<file path="config.mk">
export PLATFORM = asap7
export DESIGN_NAME = pwm_multi_peripheral
export DESIGN_NICKNAME = d
export VERILOG_FILES = /design/src/rtl/pwm_pkg.sv /design/src/rtl/pwm_timebase.sv /design/src/rtl/pwm_multi_peripheral.sv
export SDC_FILE = /design/constraint.sdc
export NUM_CORES = 1
export LEC_CHECK = 0
export ABC_AREA = 1
export BUFFER_PORTS_ARGS = -buffer_cell BUFx2_ASAP7_75t_R
export CAP_MARGIN = 20
export CORE_UTILIZATION = 40
export CORNER = BC
export CTS_CLUSTER_DIAMETER = 25
export DETAILED_ROUTE_END_ITERATION = 7
export GPL_ROUTABILITY_DRIVEN = 0
export PLACE_DENSITY = 0.66
export SKIP_CTS_REPAIR_TIMING = 1
export SLEW_MARGIN = 20
export SYNTH_ARGS = -nofsm -noshare
export SYNTH_HDL_FRONTEND = slang
export SYNTH_SLANG_ARGS = --single-unit
</file>
<file path="constraint.sdc">
# times in ps, capacitances in fF
create_clock -name clk -period 300 [get_ports clk]
set_clock_uncertainty 10 [all_clocks]
set_input_delay 30 -clock clk [delete_from_list [all_inputs] [get_ports clk]]
set_output_delay 30 -clock clk [all_outputs]
set_load 1 [all_outputs]
</file>
<file path="src/rtl/pwm_pkg.sv">
// Shared definitions for the multi-channel PWM peripheral.
// Holds the register address map, MODE and counter-direction encodings,
// and the channel-count legality check used at elaboration.
package pwm_pkg;

    // Write-only register map (byte addresses)
    localparam logic [7:0] AddrEnOut = 8'h00;  // 0x00-0x03, one byte per 8 channels
    localparam logic [7:0] AddrEnPwm = 8'h04;  // 0x04-0x07
    localparam logic [7:0] AddrPresc = 8'h08;
    localparam logic [7:0] AddrTop   = 8'h09;
    localparam logic [7:0] AddrMode  = 8'h0A;
    localparam logic [7:0] AddrDuty  = 8'h10;  // 0x10 + channel

    typedef enum logic {
        ModeEdge   = 1'b0,
        ModeCenter = 1'b1
    } pwm_mode_e;

    typedef enum logic {
        DirUp   = 1'b0,
        DirDown = 1'b1
    } pwm_dir_e;

    function automatic bit num_ch_legal(input int unsigned n);
        return (n == 8) || (n == 16) || (n == 24) || (n == 32);
    endfunction

endpackage

</file>
<file path="src/rtl/pwm_timebase.sv">
// Shared PWM timebase: prescaler, period counter, count direction and the
// period_tick pulse.
//   clk, rst     : clock, synchronous active-high reset
//   presc        : prescaler reload; a tick occurs every presc+1 cycles
//   presc_clr    : restart the prescaler count (PRESC register written)
//   top          : counter TOP value
//   mode         : edge- or center-aligned counting
//   cnt          : current counter value
//   boundary     : combinational, high on the tick where the counter returns to 0
//   period_tick  : registered copy of boundary (cycle after the boundary tick)
module pwm_timebase
    import pwm_pkg::*;
#(
    parameter int unsigned CNT_W   = 8,
    parameter int unsigned PRESC_W = 8
) (
    input  logic               clk,
    input  logic               rst,
    input  logic [PRESC_W-1:0] presc,
    input  logic               presc_clr,
    input  logic [CNT_W-1:0]   top,
    input  pwm_mode_e          mode,
    output logic [CNT_W-1:0]   cnt,
    output logic               boundary,
    output logic               period_tick
);

    logic [PRESC_W-1:0] presc_cnt_q, presc_cnt_d;
    logic [CNT_W-1:0]   cnt_q, cnt_d;
    pwm_dir_e           dir_q, dir_d;
    pwm_mode_e          mode_seen_q, mode_seen_d;  // mode the counter is running in
    logic               period_tick_q;
    logic               tick;

    assign tick = (presc_cnt_q == presc);

    always_comb begin
        presc_cnt_d = tick ? '0 : presc_cnt_q + 1'b1;
        if (presc_clr) begin
            presc_cnt_d = '0;
        end

        cnt_d       = cnt_q;
        dir_d       = dir_q;
        mode_seen_d = mode_seen_q;
        boundary    = 1'b0;

        if (tick) begin
            if (mode != mode_seen_q) begin
                // Mode switch restarts the count but does not end a period
                cnt_d       = '0;
                dir_d       = DirUp;
                mode_seen_d = mode;
            end else if (cnt_q > top) begin
                // TOP was lowered beneath the running count
                cnt_d    = '0;
                dir_d    = DirUp;
                boundary = 1'b1;
            end else if (mode == ModeEdge) begin
                if (cnt_q == top) begin
                    cnt_d    = '0;
                    boundary = 1'b1;
                end else begin
                    cnt_d = cnt_q + 1'b1;
                end
            end else if (top == '0) begin
                cnt_d    = '0;
                dir_d    = DirUp;
                boundary = 1'b1;
            end else if (dir_q == DirUp) begin
                if (cnt_q == top) begin
                    // TOP is held for a single tick, then start down
                    cnt_d = top - 1'b1;
                    if (top == CNT_W'(1)) begin
                        boundary = 1'b1;
                    end else begin
                        dir_d = DirDown;
                    end
                end else begin
                    cnt_d = cnt_q + 1'b1;
                end
            end else begin
                if (cnt_q <= CNT_W'(1)) begin
                    cnt_d    = '0;
                    dir_d    = DirUp;
                    boundary = 1'b1;
                end else begin
                    cnt_d = cnt_q - 1'b1;
                end
            end
        end
    end

    always_ff @(posedge clk) begin
        if (rst) begin
            presc_cnt_q   <= '0;
            cnt_q         <= '0;
            dir_q         <= DirUp;
            mode_seen_q   <= ModeEdge;
            period_tick_q <= 1'b0;
        end else begin
            presc_cnt_q   <= presc_cnt_d;
            cnt_q         <= cnt_d;
            dir_q         <= dir_d;
            mode_seen_q   <= mode_seen_d;
            period_tick_q <= boundary;
        end
    end

    assign cnt         = cnt_q;
    assign period_tick = period_tick_q;

endmodule

</file>
<file path="src/rtl/pwm_multi_peripheral.sv">
// Multi-channel PWM peripheral with a byte-wide write-only register port.
//   clk, rst     : clock, synchronous active-high reset
//   wr_valid     : register write strobe
//   wr_addr      : register address
//   wr_data      : register write data
//   out          : registered channel outputs
//   period_tick  : one-cycle pulse after each period boundary
// Duty values are double-buffered: writes land in a shadow register and are
// copied to the active register at each period boundary.
module pwm_multi_peripheral
    import pwm_pkg::*;
#(
    parameter int unsigned NUM_CH  = 16,
    parameter int unsigned CNT_W   = 8,
    parameter int unsigned PRESC_W = 8
) (
    input  logic              clk,
    input  logic              rst,
    input  logic              wr_valid,
    input  logic [7:0]        wr_addr,
    input  logic [7:0]        wr_data,
    output logic [NUM_CH-1:0] out,
    output logic              period_tick
);

    if (!num_ch_legal(NUM_CH)) begin : g_bad_num_ch
        $error("NUM_CH must be 8, 16, 24 or 32");
    end

    localparam int unsigned NumBytes = NUM_CH / 8;

    logic [NUM_CH-1:0]  en_out_q, en_pwm_q, out_q, out_d;
    logic [PRESC_W-1:0] presc_q;
    logic [CNT_W-1:0]   top_q, cnt;
    pwm_mode_e          mode_q;
    logic               boundary;

    logic wr_en_out, wr_en_pwm, wr_presc, wr_top, wr_mode;

    assign wr_en_out = wr_valid && (wr_addr[7:2] == AddrEnOut[7:2]);
    assign wr_en_pwm = wr_valid && (wr_addr[7:2] == AddrEnPwm[7:2]);
    assign wr_presc  = wr_valid && (wr_addr == AddrPresc);
    assign wr_top    = wr_valid && (wr_addr == AddrTop);
    assign wr_mode   = wr_valid && (wr_addr == AddrMode);

    always_ff @(posedge clk) begin
        if (rst) begin
            en_out_q <= '0;
            en_pwm_q <= '0;
            presc_q  <= '0;
            top_q    <= '0;
            mode_q   <= ModeEdge;
            out_q    <= '0;
        end else begin
            // Bytes past NumBytes simply have no matching slot
            for (int b = 0; b < NumBytes; b++) begin
                if (wr_en_out && (wr_addr[1:0] == 2'(b))) en_out_q[8*b +: 8] <= wr_data;
                if (wr_en_pwm && (wr_addr[1:0] == 2'(b))) en_pwm_q[8*b +: 8] <= wr_data;
            end
            if (wr_presc) presc_q <= PRESC_W'(wr_data);
            if (wr_top)   top_q   <= CNT_W'(wr_data);
            if (wr_mode)  mode_q  <= pwm_mode_e'(wr_data[0]);
            out_q <= out_d;
        end
    end

    pwm_timebase #(
        .CNT_W   (CNT_W),
        .PRESC_W (PRESC_W)
    ) u_timebase (
        .clk         (clk),
        .rst         (rst),
        .presc       (presc_q),
        .presc_clr   (wr_presc),
        .top         (top_q),
        .mode        (mode_q),
        .cnt         (cnt),
        .boundary    (boundary),
        .period_tick (period_tick)
    );

    for (genvar c = 0; c < NUM_CH; c++) begin : g_ch
        logic [CNT_W-1:0] duty_shadow_q, duty_active_q;
        logic             wr_duty;

        assign wr_duty = wr_valid && (wr_addr == AddrDuty + 8'(c));

        always_ff @(posedge clk) begin
            if (rst) begin
                duty_shadow_q <= '0;
                duty_active_q <= '0;
            end else begin
                if (wr_duty) duty_shadow_q <= CNT_W'(wr_data);
                // A write on the boundary cycle goes straight through to active
                if (boundary) duty_active_q <= wr_duty ? CNT_W'(wr_data) : duty_shadow_q;
            end
        end

        assign out_d[c] = en_out_q[c] && (!en_pwm_q[c] || (cnt < duty_active_q));
    end

    assign out = out_q;

endmodule

</file>
==> metrics.cfg, run 1 <==
[outcome]
status = completed

[synth]
synth_top_area_cell = DFFHQNx1
avgSynthCellArea_um2 = 0.127
synth_fp_nets = 2084
netlist_area_um2 = 262
seq_area_frac_synth = 0.378
synth_top_area_share = 0.378
ys_seq_elements = 340
synthFlopType = DFFHQNx1
synth_cells = 2065
yosys-top-cells-area = DFFHQNx1 (38%), NAND2x1 (9.1%), NOR2x1 (8.6%)
synth.distinct_cells = 35
synth_commonest_cells = DFFHQNx1 (340), NAND2x1 (272), NOR2x1 (258), INVx1 (212), AND2x2 (143)
async_flop_share = 0
yosys_warnings = 1
yosysMostFrequentCell = DFFHQNx1

[min_path]
min_path_type = in2reg

[setup_path]
setup.worst_path.class = reg2reg
critPathTopFamily = simple AND/OR/NAND/NOR gates
critPathMostFrequentCell = NAND2x1
cp_cell_sequence = INVx2 -> NAND2x1 -> NAND2x1 -> NOR2x2 -> NAND2x2 -> NOR2x2 -> INVx4 -> NAND2x2 -> AOI21x1 -> BUFx6f -> BUFx6f -> NAND2x1 -> AOI21x1
crit_fanout = 17
cp_slowest_cell = DFFHQNx2
worst_setup_path_end_kind = register
path_buf_inv = 4
start_kind = register
cpPeakStageDelay_ps = 55
crit_arrival_ps = 336
cp.required_ps = 342

[pwr]
peakVddDrop_mv = 5.29
p_sw_uw = 951
clock_power_share = 0.402
p_int_mw = 2.66
pwr-share-seq = 0.487
p_leak_nw = 193
switching_share = 0.264
pwr-share-comb = 0.111
power.density_nw_per_um2 = 13000

[detailed_routing]
wl_m4_um = 481
drt_iter0_drc = 336
wl_mm = 5.64
wl_m2_mm = 2.31
wl_per_cell_um = 2.42
avgViaCountPerCell = 7.23
drc = 0
route.m3.wl_mm = 2.76
via_count = 16853
drtAntennaViolNets = 0
first_pass_iters = 4

[placed_design]
dp_slack_ps = 6.96
post-dp-hpwl_mm = 3.71
io_buffers = 35

[timing]
setup_tns_ps = 0
grt_setup_unrepaired = true
max_freq_mhz = 3410
max_slew_margin = 0.378
setup_ws_ps = 6.58
hold_violations = 0
drv_slew = 0
finalSetupViolations = 0
period_minus_slack_ps = 293
worst_pin_slew_ps = 199
finalCritPeriodShare = 0.978

[layout]
drive_gt1_frac = 0.267
diodes = 0
layout.nets = 2100
synthToLayoutAreaGrowth_pct = 6.03

[clock_network]
clkSinkCount = 340
cts_buffer_depth = 3
clock-root-buffer = BUFx8
cts_tree = done
insertion_delay_ps = 74
htree_num_levels = 1
cts_buffers = 20
clk_pin_slew_ps = 18

[grt]
grt_usage = 0.0874
overflow = 0
grt_pass1_wl_mm = 8.42
grt_pass1_vias = 14964
grt_max_degree = 53

[die]
die_x_um = 27.6
rows = 94
die_area_um2 = 763
io_pins = 36
start_util = 0.405
core_area_um2 = 648
die_y_um = 27.6

[job]
cap_violations = 0

layer usage:
metal,vias to the layer above,part of all wire,GRT usage
M1,6572,-,-
M2,9425,0.41,0.220
M3,799,0.49,0.180
M4,57,0.085,0.00959
M5,0,0.015,0.0123
M6,0,0,0
M7,-,0,0
final cells by class:
| class | instances | area, um^2 |
|---|---|---|
| sequential | 340 | 99.2 |
| inverter | 217 | 9.68 |
| fill | 3155 | 370 |
| timing repair buffer | 135 | 12.6 |
| clock inverter | 8 | 1.53 |
| clock buffer | 28 | 7.95 |
| multi-input combinational | 1367 | 140 |
| tap | 236 | 6.88 |
power by group through the flow:
stage / sequential [mW] / clock (mW) / combinational (mW)
floorplan: 1.81 / 0 / 0.358
global placement: 1.81 / 0 / 0.396
detailed placement: 1.82 / 0 / 0.397
CTS: 1.76 / 1.46 / 0.398
global route: 1.75 / 1.51 / 0.419
finish: 1.76 / 1.45 / 0.402
final timing paths:
path               startpoint                       end  slack (ps)  cells past startpoint
setup reg to reg     top_q[1]  g_ch[0].duty_active_q[6]           7                     13
hold reg to reg   en_pwm_q[5]                    out[5]          27                      2
setup / recovery     top_q[1]  g_ch[0].duty_active_q[6]           7                     13
hold / removal     wr_data[1]                presc_q[1]         0.4                      2
sequential cells by signal, indices dropped and copies added, names as in the netlist, 8 cells and up:
name	cells
g_ch.duty_active_q	128
top_q	8
en_pwm_q	16
u_timebase.cnt	8
presc_q	8
g_ch.duty_shadow_q	128
en_out_q	16
u_timebase.presc_cnt_q	8
out	16
logic make-up after synthesis:
family	Yosys count	share of synthesized area
AO/OA/AOI/OAI	522	0.223
flip-flops	340	0.378
AND/OR/NAND/NOR	785	0.278
adder cells (fa/ha/maj)	22	0.0110
XOR/XNOR	38	0.0233
buffers and inverters	358	0.0873
through the flow:
stage / instances / total power [mW] / hold WS [ps] / utilization / cell area [um^2]
2_1_floorplan: 2065 / 2.17 / 29.8 / - / 262
3_3_place_gp: 2279 / 2.21 / 33.3 / 0.413 / 268
3_5_place_dp: 2279 / 2.21 / 33.7 / 0.413 / 268
4_1_cts: 2315 / 3.62 / -38.2 / 0.427 / 277
5_1_grt: 2331 / 3.68 / 2.36 / 0.429 / 278
6_report: 2331 / 3.61 / 0.442 / 0.429 / 278
cell usage in the layout (no fill, tap or decap), drive strengths merged, types with 49 or more instances in the layout:
| cell type | Yosys | routed |
|---|---|---|
| DFFHQN | 340 | 340 |
| NAND2 | 327 | 327 |
| NOR2 | 266 | 266 |
| INV | 217 | 222 |
| BUF | 141 | 163 |
| AND2 | 143 | 143 |
| OAI21 | 124 | 124 |
| AOI21 | 118 | 118 |
| AO21 | 115 | 115 |
| OA21 | 50 | 50 |
| OA211 | 49 | 49 |
No activity file was read; power rests on OpenSTA's default activity.
==> inputs of run 2 (changes only) <==
- CORE_UTILIZATION: 40 -> 59
- PLACE_DENSITY: 0.66 -> 0.87
==> run 2 against run 1 <==
  * The run now ends with negative setup slack unresolved
  * Routed wire length is 8.1% lower
  * Worst setup slack got worse by 20 ps
  * Non-clock buffer count fell by 8
  * Register-to-register slack got worse by 20 ps
  * Fmax is 6.2% lower
  * Via count increased by 0.97%
  * Critical endpoint is now g_ch[15].duty_active_q[1]
==> metrics.cfg, run 2 (synthesis results as in run 1) <==
[setup_path]
worst_setup_path_end_kind = register
crit_fanout = 47  ; +30
crit_arrival_ps = 368  ; +32 ps
start_kind = register
cp.required_ps = 355  ; +13 ps
setup.worst_path.class = reg2reg

[layout]
reg_top3 = g_ch.duty_active_q x128, g_ch.duty_shadow_q x128
layout.nets = 2111  ; +0.52%
final_common_cell = DFFHQNx1
layout_common_cells = DFFHQNx1 (337), NAND2x1 (272), NOR2x1 (258)
synthToLayoutAreaGrowth_pct = 5.14
drive_gt1_frac = 0.276  ; +0.00830
diodes = 0  ; unchanged
fin_util = 0.630  ; +0.201

[detailed_routing]
route.m3.wl_mm = 2.59  ; -6.2%
wl_per_cell_um = 2.28  ; -5.8%
wl_m2_mm = 1.78  ; -23%
avgViaCountPerCell = 7.49  ; +3.5%
wl_m4_um = 689  ; +43%
drtAntennaViolNets = 0  ; unchanged
drc = 0  ; unchanged
via_count = 17017  ; +0.97%
drt_iter0_drc = 328  ; -2.4%
wl_mm = 5.18  ; -8.1%
first_pass_iters = 4  ; unchanged

[timing]
grt_setup_unrepaired = false
worst_pin_slew_ps = 186  ; -12.8 ps
max_freq_mhz = 3200  ; -6.2%
finalSetupViolations = 23  ; +23
period_minus_slack_ps = 313  ; +19.6 ps
setup_ws_ps = -13.0  ; -19.6 ps
drv_slew = 0  ; unchanged
finalCritPeriodShare = 1.04  ; +0.0652
hold_violations = 0  ; unchanged
max_slew_margin = 0.418  ; +0.0399

[job]
cap_violations = 0  ; unchanged

[die]
core_area_um2 = 438  ; -32%
die_area_um2 = 533  ; -30%
die_x_um = 23.1  ; -16%
die_y_um = 23.1  ; -16%
io_pins = 36  ; unchanged
rows = 77  ; -18%
start_util = 0.600  ; +0.195

[outcome]
status = complete, but fails checks
violations = negative setup slack

[grt]
grt_pass1_vias = 15631  ; +4.5%
overflow = 0  ; unchanged
grt_pass1_wl_mm = 8.08  ; -4.0%
grt_max_degree = 52  ; -1.9%
grt_usage = 0.118  ; +0.0310

[clock_network]
clk_pin_slew_ps = 12  ; -6 ps
htree_num_levels = 2  ; +1
cts_buffers = 39  ; +95%
cts_tree = done
cts_buffer_depth = 3  ; unchanged
insertion_delay_ps = 77  ; +3 ps
clkSinkCount = 340  ; unchanged
clock-root-buffer = BUFx4

[placed_design]
post-dp-hpwl_mm = 3.40  ; -8.4%
io_buffers = 35  ; unchanged

[pwr]
p_total_mw = 3.54  ; -1.9%
p_leak_nw = 192  ; -0.18%
peakVddDrop_mv = 5.07  ; -4.1%
power.density_nw_per_um2 = 12800  ; -1.1%

[min_path]
min_path_type = in2reg

[run 2: changes by cell type in the layout (fill, tap and decap cells not counted), moves of 5 or more]
cell / delta
BUFx16f: -17
BUFx2: +17
BUFx3: -10
BUFx4: +5
BUFx8: +32
[run 2: worst paths after layout]
path                                                   to  depth (start not counted)  slack [ps]         startpoint
worst max-delay path            g_ch[15].duty_active_q[1]                         10         -13  u_timebase.cnt[1]
worst min-delay path             g_ch[7].duty_active_q[2]                          5           5                rst
worst max register to register  g_ch[15].duty_active_q[1]                         10         -13  u_timebase.cnt[1]
worst min register to register                     out[3]                          2          32        en_pwm_q[3]
[run 2: cell type report]
type	count	area, um^2
Fill cell	2069	162
Multi-Input combinational cell	1367	140
Sequential cell	340	99.2
Timing Repair Buffer	127	12.7
Inverter	217	9.68
Clock buffer	67	9.39
Tap cell	154	4.49
Clock inverter	1	0.0729
[run 2: per-layer routing]
| layer | share of wire | vias up | GRT usage |
|---|---|---|---|
| M7 | 0 | - | 0 |
| M6 | 0 | 0 | 0 |
| M5 | 0.023 | 0 | 0.0226 |
| M4 | 0.13 | 128 | 0.0249 |
| M3 | 0.50 | 1031 | 0.251 |
| M2 | 0.34 | 9250 | 0.275 |
| M1 | - | 6608 | - |
[run 2: per-stage QoR]
stage,setup TNS (ps),cell area (um^2),hold WS [ps],instances,worst slack [ps]
after floorplan,0,262,29.8,2065,31.0
after global placement,0,265,33.0,2189,14.3
after detailed placement,0,265,33.3,2189,11.6
after CTS,0,275,-23.3,2257,7.81
after global routing,0,276,3.34,2273,0.475
final,-172,276,4.56,2273,-13.0
[run 2: power breakdown]
| part | switching (mW) | internal, mW | total, mW |
|---|---|---|---|
| clock | 0.611 | 0.761 | 1.37 |
| combinational | 0.262 | 0.142 | 0.404 |
| sequential | 0.0127 | 1.75 | 1.76 |
[run 2: critical path, cell delays in order, from the launching register on]
cell      delay, ps
DFFHQNx1         57
NAND2x2          20
NOR2x1           22
NAND3x1          25
OAI21x1          18
NAND2x1          15
NAND2x1           9
OAI21x1          24
BUFx24           29
NOR2x1           21
NOR2x1           11
==> inputs of run 3 (changes only) <==
- SYNTH_HIERARCHICAL: default -> 1
- SYNTH_MINIMUM_KEEP_SIZE: default -> 0
==> run 3 against run 2 <==
  * The flow still finishes with violations (negative setup slack)
  * Power grew 4.9%
  * Area after synthesis rose by 15%
  * Synthesized cell count rose by 11%
  * First-iteration DRC count is 30% higher
  * Routed wire length up 13%
  * Utilization fell by 1.3 points
  * Design area rose by 13%
  * Non-clock buffer count grew 14
==> metrics.cfg, run 3 <==
[outcome]
status = complete, but fails checks
violations = negative setup slack

[setup_path]
critPathTopFamily = compound AO/OA/AOI/OAI gates
critPathMostFrequentCell = AOI21x1
crit_cells = 10  ; unchanged
setup.worst_path.class = reg2reg
worstSetupStartpoint = u_timebase/cnt[6]
r2r_end = g_ch[13].duty_active_q[6]
crit_fanout = 40  ; -15%
ff2ff_setup_slack_ps = -3  ; +10 ps
cp_slowest_cell = DFFHQNx1
cp.required_ps = 341  ; -14 ps
rr_worst_depth = 10  ; unchanged
cp_cell_sequence = XOR2x2 -> NAND2x1 -> NOR2x2 -> AOI21x1 -> NOR2x1 -> AOI21x1 -> AOI21x1 -> BUFx6f -> BUFx10 -> AOI21x1
crit_arrival_ps = 344  ; -24 ps
start_kind = register
cpPeakStageDelay_ps = 57  ; about the same
worst_setup_path_end_kind = register
worstSetupEndpoint = g_ch[13].duty_active_q[6]
r2r_start = u_timebase/cnt[6]
path_buf_inv = 2  ; +1

[die]
core_area_um2 = 506  ; +16%
die_area_um2 = 606  ; +14%
rows = 83  ; +7.8%
io_pins = 36  ; unchanged
die_x_um = 24.6  ; +6.6%
die_y_um = 24.6  ; +6.6%
start_util = 0.597  ; -0.00280

[synth]
ys_seq_elements = 340  ; unchanged
synthFlopType = DFFHQNx1
yosysMostFrequentCell = DFFHQNx1
synth_top_area_share = 0.328  ; -0.0492
synth_top_area_cell = DFFHQNx1
yosys_warnings = 33  ; +32
synth.distinct_cells = 35  ; unchanged
synth_fp_nets = 2313  ; +11%
yosys-top-cells-area = DFFHQNx1 (33%), AOI21x1 (10%), NOR2x1 (9.5%)
seq_area_frac_synth = 0.328  ; -0.0492
avgSynthCellArea_um2 = 0.132  ; +3.5%
synth_cells = 2294  ; +11%
synth_commonest_cells = DFFHQNx1 (340), NOR2x1 (328), NAND2x1 (326), AOI21x1 (270), OAI21x1 (202)
netlist_area_um2 = 302  ; +15%
async_flop_share = 0  ; unchanged

[placed_design]
dp_slack_ps = 5.64  ; -5.98 ps
io_buffers = 35  ; unchanged
post-dp-hpwl_mm = 3.96  ; +17%

[detailed_routing]
avgViaCountPerCell = 7.87  ; +5.1%
wl_mm = 5.87  ; +13%
drc = 0  ; unchanged
wl_per_cell_um = 2.39  ; +5.0%
drt_iter0_drc = 426  ; +30%
drtAntennaViolNets = 0  ; unchanged
first_pass_iters = 5  ; +1
via_count = 19290  ; +13%

[pwr]
peakVddDrop_mv = 5.67  ; +12%
power.density_nw_per_um2 = 11900  ; -7.2%
p_total_mw = 3.71  ; +4.9%
p_leak_nw = 203  ; +5.5%

[layout]
drive_gt1_frac = 0.169  ; -0.107
layout_common_cells = DFFHQNx1 (340), NOR2x1 (327), NAND2x1 (325)
fillers = 2315  ; +12%
synthToLayoutAreaGrowth_pct = 3.41
fin_util = 0.617  ; -0.0133
ff_latch_area_um2 = 99.1  ; about the same
layout.nets = 2293  ; +8.6%
reg_top3 = g_ch.duty_active_q x128, g_ch.duty_shadow_q x128
diodes = 0  ; unchanged
multiInputGateArea_um2 = 180  ; +28%
final_common_cell = DFFHQNx1

[job]
cap_violations = 0  ; unchanged

[timing]
max_freq_mhz = 3300  ; +3.3%
finalCritPeriodShare = 1.01  ; -0.0338
hold_slack_ps = 4.02  ; -0.536 ps
worst_pin_slew_ps = 157  ; -29.6 ps
period_minus_slack_ps = 303  ; -10.1 ps
setup_tns_ps = -10.7  ; +161 ps
setup_ws_ps = -2.84  ; +10.1 ps
max_slew_margin = 0.511  ; +0.0925
drv_slew = 0  ; unchanged
hold_violations = 0  ; unchanged
finalSetupViolations = 8  ; -65%

[clock_network]
cts_buffers = 19  ; -51%
cts_buffer_depth = 3  ; unchanged
cts_tree = done
insertion_delay_ps = 71  ; -6 ps
clkSinkCount = 340  ; unchanged
htree_num_levels = 1  ; -1
clk_pin_slew_ps = 18  ; +6 ps
clock-root-buffer = BUFx8

[grt]
grt_max_degree = 74  ; +42%
grt_usage = 0.114  ; -0.00436
grt_pass1_vias = 17794  ; +14%
overflow = 0  ; unchanged
grt_pass1_wl_mm = 9.09  ; +13%

[min_path]
min_path_type = in2reg

-- run 3: cell count changes after synthesis, sizes merged, moves of 41 or more --
cell / previous run / this run
AND2: 143 / 18
AOI21: 118 / 270
BUF: 141 / 182
INV: 217 / 119
NAND3: 8 / 116
NOR2: 266 / 345
OA211: 49 / 0
OAI21: 124 / 202
XNOR2: 11 / 71
-- run 3: layer usage --
layer  track usage  vias to the layer above  routed length [um]
M3           0.251                     1048                3080
M4          0.0192                       71                 634
M1               -                     7427                   -
M2           0.265                    10744                2070
M5          0.0134                        0                  87
M7               0                        -                   0
M6               0                        0                   0
-- run 3: cells by family (layout without fill, tap and decap cells) --
kind of cell    Yosys count  after routing  share of synthesized area
compound gates          654            654                      0.239
buf+inv                 301            293                     0.0743
xor+xnor                 99             99                     0.0526
fa+ha+maj                 2              2                   0.000869
flops                   340            340                      0.328
simple gates            898            898                      0.305
-- run 3: layout make-up --
type | instances | share of cell area
Multi-Input combinational cell | 1653 | 0.578
Clock inverter | 7 | 0.00537
Timing Repair Buffer | 141 | 0.0435
Tap cell | 166 | 0.0155
Inverter | 119 | 0.0185
Clock buffer | 26 | 0.0216
Sequential cell | 340 | 0.318
-- run 3: worst min-delay path by stage --
stage | startpoint | end | cells after the start
2_1_floorplan | rst | u_timebase/mode_seen_q | 2
3_3_place_gp | presc_q[6] | presc_q[6] | 1
3_5_place_dp | presc_q[4] | presc_q[4] | 1
4_1_cts | wr_data[1] | top_q[1] | 3
5_1_grt | wr_data[4] | presc_q[4] | 5
6_report | wr_data[4] | presc_q[4] | 5
-- run 3: stage by stage --
stage | area [um^2] | cells
after floorplan | 302 | 2294
after global placement | 301 | 2393
after detailed placement | 301 | 2393
after CTS | 310 | 2426
after global routing | 312 | 2452
final | 312 | 2452
-- run 3: where the power goes --
group	switching, mW	total, mW	internal (mW)
clock network	0.649	1.30	0.650
logic	0.373	0.583	0.210
registers	0.0507	1.83	1.78
-- run 3: worst reg2reg max path, stage by stage, from the launching register on --
cell,delay [ps]
DFFHQNx1,57
XOR2x2,31
NAND2x1,11
NOR2x2,17
AOI21x1,15
NOR2x1,15
AOI21x1,16
AOI21x1,18
BUFx6f,23
BUFx10,23
AOI21x1,50
